**src/rtl/ysyx_25030093_mem_arbiter.sv**
```systemverilog
// Two-master (IFU/LSU) arbiter onto one memory port, one transaction outstanding.
// Define YSYX_25030093_ARB_RR_EN for round-robin tie-breaking; fixed LSU priority otherwise.
module ysyx_25030093_mem_arbiter #(
   parameter int ADDR_W = 32
) (
   input  logic              clock,
   input  logic              reset,
   input  logic              ifu_req_valid,
   output logic              ifu_req_ready,
   input  logic [ADDR_W-1:0] ifu_addr,
   output logic              ifu_resp_valid,
   input  logic              ifu_resp_ready,
   output logic [31:0]       ifu_rdata,
   input  logic              lsu_req_valid,
   output logic              lsu_req_ready,
   input  logic [ADDR_W-1:0] lsu_addr,
   input  logic              lsu_wen,
   input  logic [31:0]       lsu_wdata,
   input  logic [3:0]        lsu_wmask,
   output logic              lsu_resp_valid,
   input  logic              lsu_resp_ready,
   output logic [31:0]       lsu_rdata,
   output logic              mem_req_valid,
   input  logic              mem_req_ready,
   output logic [ADDR_W-1:0] mem_addr,
   output logic              mem_wen,
   output logic [31:0]       mem_wdata,
   output logic [3:0]        mem_wmask,
   input  logic              mem_resp_valid,
   output logic              mem_resp_ready,
   input  logic [31:0]       mem_rdata
);

   typedef enum logic [1:0] {S_IDLE, S_REQ, S_RESP} state_e;

   state_e            state_q, state_d;
   logic              win_lsu_q, win_lsu_d;
   logic [ADDR_W-1:0] addr_q, addr_d;
   logic              wen_q, wen_d;
   logic [31:0]       wdata_q, wdata_d;
   logic [3:0]        wmask_q, wmask_d;
   logic              prio_lsu;
   logic              grant_lsu, grant_ifu;
   logic              resp_rdy;

`ifdef YSYX_25030093_ARB_RR_EN
   logic last_lsu_q, last_lsu_d;
   // Tie goes to whoever was not granted last; resets to "LSU last" so IFU wins first.
   assign prio_lsu = ~last_lsu_q;
`else
   assign prio_lsu = 1'b1;
`endif

   // Grant depends only on request valids and the pointer, never on memory handshakes.
   assign grant_lsu = lsu_req_valid & (~ifu_req_valid | prio_lsu);
   assign grant_ifu = ifu_req_valid & ~grant_lsu;

   assign mem_addr  = addr_q;
   assign mem_wen   = wen_q;
   assign mem_wdata = wdata_q;
   assign mem_wmask = wmask_q;

   always_comb begin
      state_d        = state_q;
      win_lsu_d      = win_lsu_q;
      addr_d         = addr_q;
      wen_d          = wen_q;
      wdata_d        = wdata_q;
      wmask_d        = wmask_q;
`ifdef YSYX_25030093_ARB_RR_EN
      last_lsu_d     = last_lsu_q;
`endif
      ifu_req_ready  = 1'b0;
      lsu_req_ready  = 1'b0;
      ifu_resp_valid = 1'b0;
      lsu_resp_valid = 1'b0;
      ifu_rdata      = 32'h0;
      lsu_rdata      = 32'h0;
      mem_req_valid  = 1'b0;
      mem_resp_ready = 1'b0;
      resp_rdy       = win_lsu_q ? lsu_resp_ready : ifu_resp_ready;
      case (state_q)
         S_IDLE: begin
            ifu_req_ready = grant_ifu & ~reset;
            lsu_req_ready = grant_lsu & ~reset;
            if (grant_lsu) begin
               state_d   = S_REQ;
               win_lsu_d = 1'b1;
               addr_d    = lsu_addr;
               wen_d     = lsu_wen;
               wdata_d   = lsu_wdata;
               wmask_d   = lsu_wmask;
`ifdef YSYX_25030093_ARB_RR_EN
               last_lsu_d = 1'b1;
`endif
            end else if (grant_ifu) begin
               state_d   = S_REQ;
               win_lsu_d = 1'b0;
               addr_d    = ifu_addr;
               wen_d     = 1'b0;
               wdata_d   = 32'h0;
               wmask_d   = 4'h0;
`ifdef YSYX_25030093_ARB_RR_EN
               last_lsu_d = 1'b0;
`endif
            end
         end
         S_REQ: begin
            mem_req_valid = 1'b1;
            if (mem_req_ready) state_d = S_RESP;
         end
         S_RESP: begin
            mem_resp_ready = resp_rdy;
            if (win_lsu_q) begin
               lsu_resp_valid = mem_resp_valid;
               lsu_rdata      = mem_rdata;
            end else begin
               ifu_resp_valid = mem_resp_valid;
               ifu_rdata      = mem_rdata;
            end
            if (mem_resp_valid && resp_rdy) state_d = S_IDLE;
         end
         default: state_d = S_IDLE;
      endcase
   end

   always_ff @(posedge clock or posedge reset) begin
      if (reset) begin
         state_q   <= S_IDLE;
         win_lsu_q <= 1'b0;
         addr_q    <= '0;
         wen_q     <= 1'b0;
         wdata_q   <= 32'h0;
         wmask_q   <= 4'h0;
`ifdef YSYX_25030093_ARB_RR_EN
         last_lsu_q <= 1'b1;
`endif
      end else begin
         state_q   <= state_d;
         win_lsu_q <= win_lsu_d;
         addr_q    <= addr_d;
         wen_q     <= wen_d;
         wdata_q   <= wdata_d;
         wmask_q   <= wmask_d;
`ifdef YSYX_25030093_ARB_RR_EN
         last_lsu_q <= last_lsu_d;
`endif
      end
   end

endmodule

```
**config.mk**
```make
export PLATFORM = ihp-sg13g2
export DESIGN_NAME = ysyx_25030093_mem_arbiter
export DESIGN_NICKNAME = d
export VERILOG_FILES = /design/src/rtl/ysyx_25030093_mem_arbiter.sv
export SDC_FILE = /design/constraint.sdc
export NUM_CORES = 1
export LEC_CHECK = 0
export BUFFER_PORTS_ARGS = -buffer_cell sg13g2_buf_2
export CORE_UTILIZATION = 40
export CTS_BUF_LIST = sg13g2_buf_16
export CTS_CLUSTER_DIAMETER = 40
export DETAILED_ROUTE_END_ITERATION = 7
export PLACE_DENSITY = 0.76
export SLEW_MARGIN = 0
export SYNTH_ARGS = -nofsm -noshare
export SYNTH_HDL_FRONTEND = slang
export SYNTH_SLANG_ARGS = --single-unit
```
**constraint.sdc**
```tcl
create_clock -name clock -period 1.8 [get_ports clock]
set_clock_uncertainty 0.1 [all_clocks]
set_input_delay 0 -clock clock [delete_from_list [all_inputs] [get_ports clock]]
set_output_delay 0 -clock clock [all_outputs]
set_load 0.02 [all_outputs]
```
==> results of run 1 <==
[worst reg2reg max path, stage by stage (launching register included)]
cell and delay (ps):
dfrbpq_1 190, nor2_2 110, nor2b_1 160, buf_2 160
buf_1 240, mux2_1 230
[timing repair]
action / CTS / global route
hold endpoints to repair: 72 / 0
setup buffers: 0 / 0
hold buffers: 104 / 0
[cells in the mapped netlist]
master / count
a21o_1: 2
buf_4: 3
nor2_2: 3
nand3_1: 37
buf_8: 2
nand2b_1: 3
nor2_1: 2
o21ai_1: 37
buf_2: 5
and2_1: 66
mux2_1: 65
a21oi_1: 2
dfrbpq_1: 72
and3_1: 2
nor2b_1: 3
inv_1: 39
buf_1: 16
[area by class of cell]
class	count	area (um^2)
Inverter	39	212
Timing Repair Buffer	434	4600
Clock inverter	8	43.5
Fill cell	646	4210
Sequential cell	72	3530
Multi-Input combinational cell	222	2620
Clock buffer	17	771
[where the power goes]
part           switching, uW  internal [uW]
combinational           1510           1300
clock                    553           1370
sequential               283           3180
total                   2340           5850
[logic make-up (layout without fill, tap and decap cells)]
kind of cell	after synthesis	after routing	share of synthesized area [%]
AOI/OAI and AO/OA	41	41	5.74
buffers and inverters	65	498	7.03
DFF	72	72	53.3
muxes	65	65	17.8
and+or+nand+nor	116	116	16.1
[flip-flops by register name (all words and copies together) (netlist names)]
name       count
mem_addr      32
state_q        2
mem_wdata     32
win_lsu_q      1
mem_wen        1
mem_wmask      4
[layer usage]
metal   track usage [%]  wire [um]  up-vias
Metal5                0          7        -
Metal1                -          -     2097
Metal3             18.4      10800      164
Metal4            0.497        997        4
Metal2             29.4      12100     2019
[per-stage QoR]
stage / power, uW / instances
finish: 8190 / 792
global route: 8520 / 792
CTS: 8110 / 792
detailed placement: 6020 / 663
global placement: 5960 / 663
floorplan: 4950 / 359
[worst max path at each step]
stage / cells after the start / slack [ps] / start / to
finish: 6 / 420 / state_q[0] / ifu_rdata[29]
global route: 6 / 300 / state_q[1] / ifu_rdata[29]
floorplan: 1 / 230 / reset / mem_addr[0]
global placement: 5 / 560 / state_q[1] / mem_addr[10]
CTS: 6 / 410 / state_q[0] / ifu_rdata[16]
detailed placement: 5 / 510 / state_q[1] / mem_addr[25]
==> impl_table.tex, run 1 <==
\begin{tabular}{lr}
\hline
Metric & Value \\
\hline
\multicolumn{2}{l}{\textbf{Final layout}} \\
Layout Area Growth over Synthesis & 78.2\% \\
Ratio of cells with drive above 1 in the final layout & 38.1\% \\
Fraction of the core area covered by cells at the end of the flow & between 70\% and 80\% \\
Finished layout cell area & around 0.012 mm\^{}2 \\
Number of nets in the layout & 927 \\
Commonest cells after routing, fill and taps aside & 282 x buf\_2, 104 x dlygate4sd3\_1, 72 x dfrbpq\_1, 66 x and2\_1, 65 x mux2\_1 \\
Antenna diode count & 0 \\
Most frequent standard cell in the layout excluding fill and tap cells & buf\_2 \\
\multicolumn{2}{l}{\textbf{CTS}} \\
CTS tree & built \\
Clock latency on the worst-skew pair & about 210 ps \\
Buffer type at the clock tree root & buf\_16 \\
Clock edge transition at the registers on the reported setup and hold paths & 20 ps \\
Number of buffers created by CTS & 17 \\
Max Buffers Root-to-Sink & 2 \\
H-Tree Level Count & 4 \\
Clock sink total & 72 \\
Resized cells post-CTS & 0 \\
\multicolumn{2}{l}{\textbf{Logic synthesis}} \\
Post-synthesis area per instance & roughly 18 um\^{}2 \\
Cell variety after synth & 17 \\
Synthesized instance count & $\sim$360 \\
Dominant cell type by area after synthesis & dfrbpq\_1 \\
Number of nets produced by synthesis & 500 \\
Leading cell types by total area after synthesis & dfrbpq\_1 53\%, mux2\_1 18\%, and2\_1 9.1\% \\
Yosys warns & 1 \\
Post-synthesis sequential area ratio & roughly 53\% \\
Area share of the leading cell type in the synthesized netlist & between 50 and 60\% \\
Post-synthesis cell area & 0.00661 mm\^{}2 \\
Register bit total from synthesis & 72 \\
\multicolumn{2}{l}{\textbf{Detailed routing}} \\
Total detailed-routing wirelength & between 20000 and 25000 um \\
First DRT Iteration DRCs & roughly 290 \\
Count of nets left with antenna violations after detail routing & 0 \\
Per-cell routed wire length & just over 30 um \\
DRC violation count after routing & 0 \\
Via Count & roughly 4300 \\
TritonRoute pass-1 iters & 4 \\
Vias per inst & between 5 and 6 \\
\multicolumn{2}{l}{\textbf{Critical path}} \\
Cell class contributing the biggest share of worst-path delay & buffers and inverters \\
R2R Path Start & state\_q[1] \\
Critical path data required time & between 1500 and 2000 ps \\
Worst R2R Setup Slack & between 400 and 500 ps \\
Stage delay of the slowest cell on the critical path & roughly 180 ps \\
Count of cells along the worst register-to-register path & 5 \\
Classification of the worst setup path & reg2out \\
Worst Path Max Fanout & 8 \\
Standard cell with the maximum stage delay on the critical path & dfrbpq\_1 \\
R2r endpoint & mem\_addr[11] \\
Series of cell instances along the critical path & nand2b\_1, nor2\_2, buf\_1, buf\_1, and2\_1, buf\_2 \\
Arrival time worst endpoint & 1280 ps \\
WP buf/inv & 3 \\
Nature of the critical path endpoint & output port \\
Kind of launch point of the worst setup path & flip-flop \\
Dominant cell type by count on the critical path & buf\_1 \\
\multicolumn{2}{l}{\textbf{Die}} \\
Total die area & approximately 0.027 mm\^{}2 \\
Height of the die & about 160 um \\
I/O pin count & between 200 and 300 \\
Number of tapcells & 0 \\
Area of the core & 0.0160 mm\^{}2 \\
Effective utilization at floorplan & roughly two fifths \\
Placement Rows & 33 \\
DIE WIDTH & between 150 and 200 um \\
\multicolumn{2}{l}{\textbf{Global route}} \\
GRT Resource Usage Total & 11.8\% \\
Largest net degree at the start of global routing & 17 \\
Number of antenna violations at the first check in global routing & 0 \\
Residual overflow from global routing & 0 \\
Vias in the first global route & around 4400 \\
First-pass GRT wire length & roughly 34000 um \\
\multicolumn{2}{l}{\textbf{Power and ir drop}} \\
Leakage power of the design & 0.397 uW \\
Total power divided by cell area & just under 700 mW/mm\^{}2 \\
VDD IR-drop max & approximately 11 mV \\
\multicolumn{2}{l}{\textbf{Placement}} \\
Final estimated routing congestion in global placement & about 0.63 \\
Input/output buffers & 279 \\
Worst slack, placed & 508 ps \\
Instance area after placement & about 0.009 mm\^{}2 \\
HPWL reported at the end of detailed placement & 16600 um \\
\multicolumn{2}{l}{\textbf{Timing}} \\
Pins over their fanout limit & 1 \\
Setup WS post-layout & around 420 ps \\
Final hold violation count & 0 \\
Final-layout setup total negative slack & 0 ps \\
Post-layout min period & 1380 ps \\
Worst slew pin tran & $\sim$240 ps \\
Share of the clock period used by the worst path after layout & $\sim$77\% \\
Upper clock frequency limit & between 700 and 800 MHz \\
Number of endpoints failing setup at the final stage & 0 \\
Post-Route Hold Slack & 33.5 ps \\
Unrepaired setup endpoints after global routing & false \\
Final number of max-transition violations & 0 \\
Slew headroom & about nine tenths \\
\multicolumn{2}{l}{\textbf{Hold path}} \\
Classification of the worst-slack hold path & in2async \\
\multicolumn{2}{l}{\textbf{Run status}} \\
Outcome & finished with violations \\
Violated checks & max-fanout violations \\
\multicolumn{2}{l}{\textbf{Run}} \\
Total of max-cap violations & 0 \\
\hline
\end{tabular}
No activity file was read; power rests on OpenSTA's default activity.
==> run 2, diff against run 1 <==
Clock period 1.8 ns to 1.42 ns, I/O delays scaled along.
==> run 2 against run 1 <==
  * The flow still finishes with violations (max-fanout violations)
  * Register-to-register slack worse by 330 ps
  * Total power up 27%
  * Combinational power up 28%
  * Worst hold slack worse by 20 ps
  * Die area unchanged
==> impl_table.tex, run 2 (synthesis gave the netlist of run 1 again) <==
\begin{tabular}{lr}
\hline
Metric & Value \\
\hline
\multicolumn{2}{l}{\textbf{Placement}} \\
Worst slack, placed & 229 ps (was 508 ps) \\
Input/output buffers & 279 (unchanged) \\
Total instance count after detailed placement & 667 (was 663) \\
Final estimated routing congestion in global placement & 0.626 (was 0.634) \\
HPWL reported at the end of detailed placement & 17100 um (was 16600 um) \\
\multicolumn{2}{l}{\textbf{Detailed routing}} \\
Total detailed-routing wirelength & 23700 um (was 23900 um) \\
Vias per inst & 5.23 (was 5.41) \\
TritonRoute pass-1 iters & 4 (unchanged) \\
First DRT Iteration DRCs & 180 (was 288) \\
DRC violation count after routing & 0 (unchanged) \\
Per-cell routed wire length & 29.7 um (was 30.2 um) \\
Count of nets left with antenna violations after detail routing & 0 (unchanged) \\
Via Count & 4177 (was 4284) \\
\multicolumn{2}{l}{\textbf{Global route}} \\
Metal4 Use GR & 0.993\% (was 0.497\%) \\
GRT Resource Usage Total & 11.8\% (about the same) \\
Metal2 usage in global routing & 28.6\% (was 29.4\%) \\
Vias in the first global route & 4362 (was 4397) \\
Metal3 GRT Util & 18.8\% (was 18.4\%) \\
Number of antenna violations at the first check in global routing & 0 (unchanged) \\
Busiest layer in global routing & Metal2 (unchanged) \\
First-pass GRT wire length & 34100 um (was 34200 um) \\
Residual overflow from global routing & 0 (unchanged) \\
Largest net degree at the start of global routing & 17 (unchanged) \\
\multicolumn{2}{l}{\textbf{Critical path}} \\
Nature of the critical path endpoint & output port (unchanged) \\
Kind of launch point of the worst setup path & flip-flop (unchanged) \\
Dominant cell type by count on the critical path & buf\_2 (was buf\_1) \\
Critical path data required time & 1320 ps (was 1700 ps) \\
Arrival time worst endpoint & 1200 ps (was 1280 ps) \\
Series of cell instances along the critical path & nand2b\_2, nor2\_2, buf\_1, buf\_2, and2\_1, buf\_2 (was nand2b\_1, nor2\_2, buf\_1, buf\_1, and2\_1, buf\_2) \\
Classification of the worst setup path & reg2out (unchanged) \\
Worst Path Max Fanout & 8 (unchanged) \\
Stage delay of the slowest cell on the critical path & 180 ps (about the same) \\
Standard cell with the maximum stage delay on the critical path & dfrbpq\_1 (unchanged) \\
\multicolumn{2}{l}{\textbf{Final layout}} \\
Number of filler cells placed in the layout & 609 (was 646) \\
Ratio of cells with drive above 1 in the final layout & 39.3\% (was 38.1\%) \\
Antenna diode count & 0 (unchanged) \\
Commonest cells after routing, fill and taps aside & 290 x buf\_2, 104 x dlygate4sd3\_1, 72 x dfrbpq\_1, 66 x and2\_1, 65 x mux2\_1 (was 282 x buf\_2, 104 x dlygate4sd3\_1, 72 x dfrbpq\_1, 66 x and2\_1, 65 x mux2\_1) \\
Multi-input combinational cell area & 0.00263 mm\^{}2 (was 0.00262 mm\^{}2) \\
Layout Area Growth over Synthesis & 79.6\% (was 78.2\%) \\
Post-layout instance count excluding filler cells & 799 (was 792) \\
Sequential Area & 0.00353 mm\^{}2 (unchanged) \\
Most frequent standard cell in the layout excluding fill and tap cells & buf\_2 (unchanged) \\
Number of nets in the layout & 934 (was 927) \\
\multicolumn{2}{l}{\textbf{Timing}} \\
Number of endpoints failing setup at the final stage & 0 (unchanged) \\
Worst slew pin tran & 239 ps (was 243 ps) \\
Pins over their fanout limit & 1 (unchanged) \\
Final number of max-transition violations & 0 (unchanged) \\
Unrepaired setup endpoints after global routing & false (unchanged) \\
Upper clock frequency limit & roughly 770 MHz \\
Setup WS post-layout & 124 ps (was 422 ps) \\
Share of the clock period used by the worst path after layout & slightly above 90\% \\
Final-layout setup total negative slack & 0 ps (unchanged) \\
Slew headroom & 90.5\% (was 90.3\%) \\
Post-layout min period & around 1300 ps \\
Final hold violation count & 0 (unchanged) \\
\multicolumn{2}{l}{\textbf{Die}} \\
Placement Rows & 33 (unchanged) \\
Area of the core & 0.0160 mm\^{}2 (unchanged) \\
Total die area & 0.0268 mm\^{}2 (unchanged) \\
Number of tapcells & 0 (unchanged) \\
I/O pin count & 280 (unchanged) \\
DIE WIDTH & 164 um (unchanged) \\
Effective utilization at floorplan & 41.4\% (unchanged) \\
Height of the die & 164 um (unchanged) \\
\multicolumn{2}{l}{\textbf{Power and ir drop}} \\
Switching power summed over all nets & 2910 uW (was 2340 uW) \\
Int Power & 7460 uW (was 5850 uW) \\
Sequential cell fraction of total power & 42.0\% (was 42.2\%) \\
VDD IR-drop max & 16.9 mV (was 10.8 mV) \\
Total power divided by cell area & 873 mW/mm\^{}2 (was 695 mW/mm\^{}2) \\
Share of total power consumed by net switching & 28.1\% (was 28.6\%) \\
Combinational group share of total power & 34.6\% (was 34.2\%) \\
Leakage power of the design & 0.400 uW (was 0.397 uW) \\
Power share of the clock group & 23.4\% (was 23.5\%) \\
\multicolumn{2}{l}{\textbf{CTS}} \\
Clock latency on the worst-skew pair & 220 ps (was 210 ps) \\
CTS tree & built (unchanged) \\
Number of buffers created by CTS & 17 (unchanged) \\
H-Tree Level Count & 4 (unchanged) \\
Clock sink total & 72 (unchanged) \\
Max Buffers Root-to-Sink & 2 (unchanged) \\
Buffer type at the clock tree root & buf\_16 (unchanged) \\
Clock edge transition at the registers on the reported setup and hold paths & 20 ps (about the same) \\
\multicolumn{2}{l}{\textbf{Run status}} \\
Violated checks & max-fanout violations (unchanged) \\
Outcome & finished with violations (unchanged) \\
\multicolumn{2}{l}{\textbf{Hold path}} \\
Classification of the worst-slack hold path & in2reg (was in2async) \\
\multicolumn{2}{l}{\textbf{Run}} \\
Total of max-cap violations & 0 (unchanged) \\
\hline
\end{tabular}
-- run 2: cell types whose count changed in the layout (fill, tap and decap cells not counted), sizes merged --
cell / previous run / this run
buf: 347 / 354
-- run 2: routing by layer --
metal   wire length [um]  share of wire (%)
Metal4               906                3.8
Metal5                 1             0.0042
Metal2             11600                 49
Metal3             11200                 47
-- run 2: final timing paths --
| kind | endpoint | depth (start not counted) | slack [ps] | from |
|---|---|---|---|---|
| max | lsu_rdata[6] | 6 | 120 | state_q[0] |
| min in group asynchronous | mem_wdata[31] | 3 | 350 | reset |
| min | mem_addr[2] | 3 | 10 | ifu_addr[2] |
| max reg2reg | mem_wdata[25] | 6 | 160 | state_q[1] |
| min reg2reg | mem_wdata[29] | 2 | 200 | mem_wdata[29] |
| max in group asynchronous | mem_addr[8] | 5 | 410 | reset |
-- run 2: power by group through the flow --
| stage | registers, uW | logic (uW) | clock network [uW] |
|---|---|---|---|
| floorplan | 4790 | 1480 | 0 |
| global placement | 4350 | 3240 | 0 |
| detailed placement | 4360 | 3290 | 0 |
| CTS | 4350 | 3510 | 2460 |
| global route | 4430 | 3830 | 2550 |
| finish | 4360 | 3590 | 2420 |
-- run 2: layout make-up --
class                   count  share of cell area (%)
repair buffers            441                    39.5
multi-input cells         222                    22.1
clock inverters             8                   0.367
flip-flops and latches     72                    29.7
clock buffers              17                    6.49
inverters                  39                    1.80
-- run 2: stage by stage --
stage | power, uW | util [%] | hold slack (ps) | instance area, um^2
after floorplan | 6270 | - | -4.47 | 6610
after global placement | 7590 | 58.4 | 70.3 | 9330
after detailed placement | 7650 | 58.4 | 72.9 | 9330
after CTS | 10300 | 74.2 | 1.32 | 11900
after global routing | 10800 | 74.3 | 14.6 | 11900
final | 10400 | 74.3 | 13.2 | 11900
-- run 2: what timing repair did --
action                                 CTS  global route
endpoints found under the hold margin   76             0
hold buffers                           104             0
resized for setup                        0             4
setup buffers                            2             1
setup endpoints to repair                1            18
pin swaps                                1             1
-- run 2: worst max-delay path: cells and delay by family (launching register included) --
kind	cells	cell delay (ps)
buf+inv	3	420
flops	1	180
simple gates	3	370
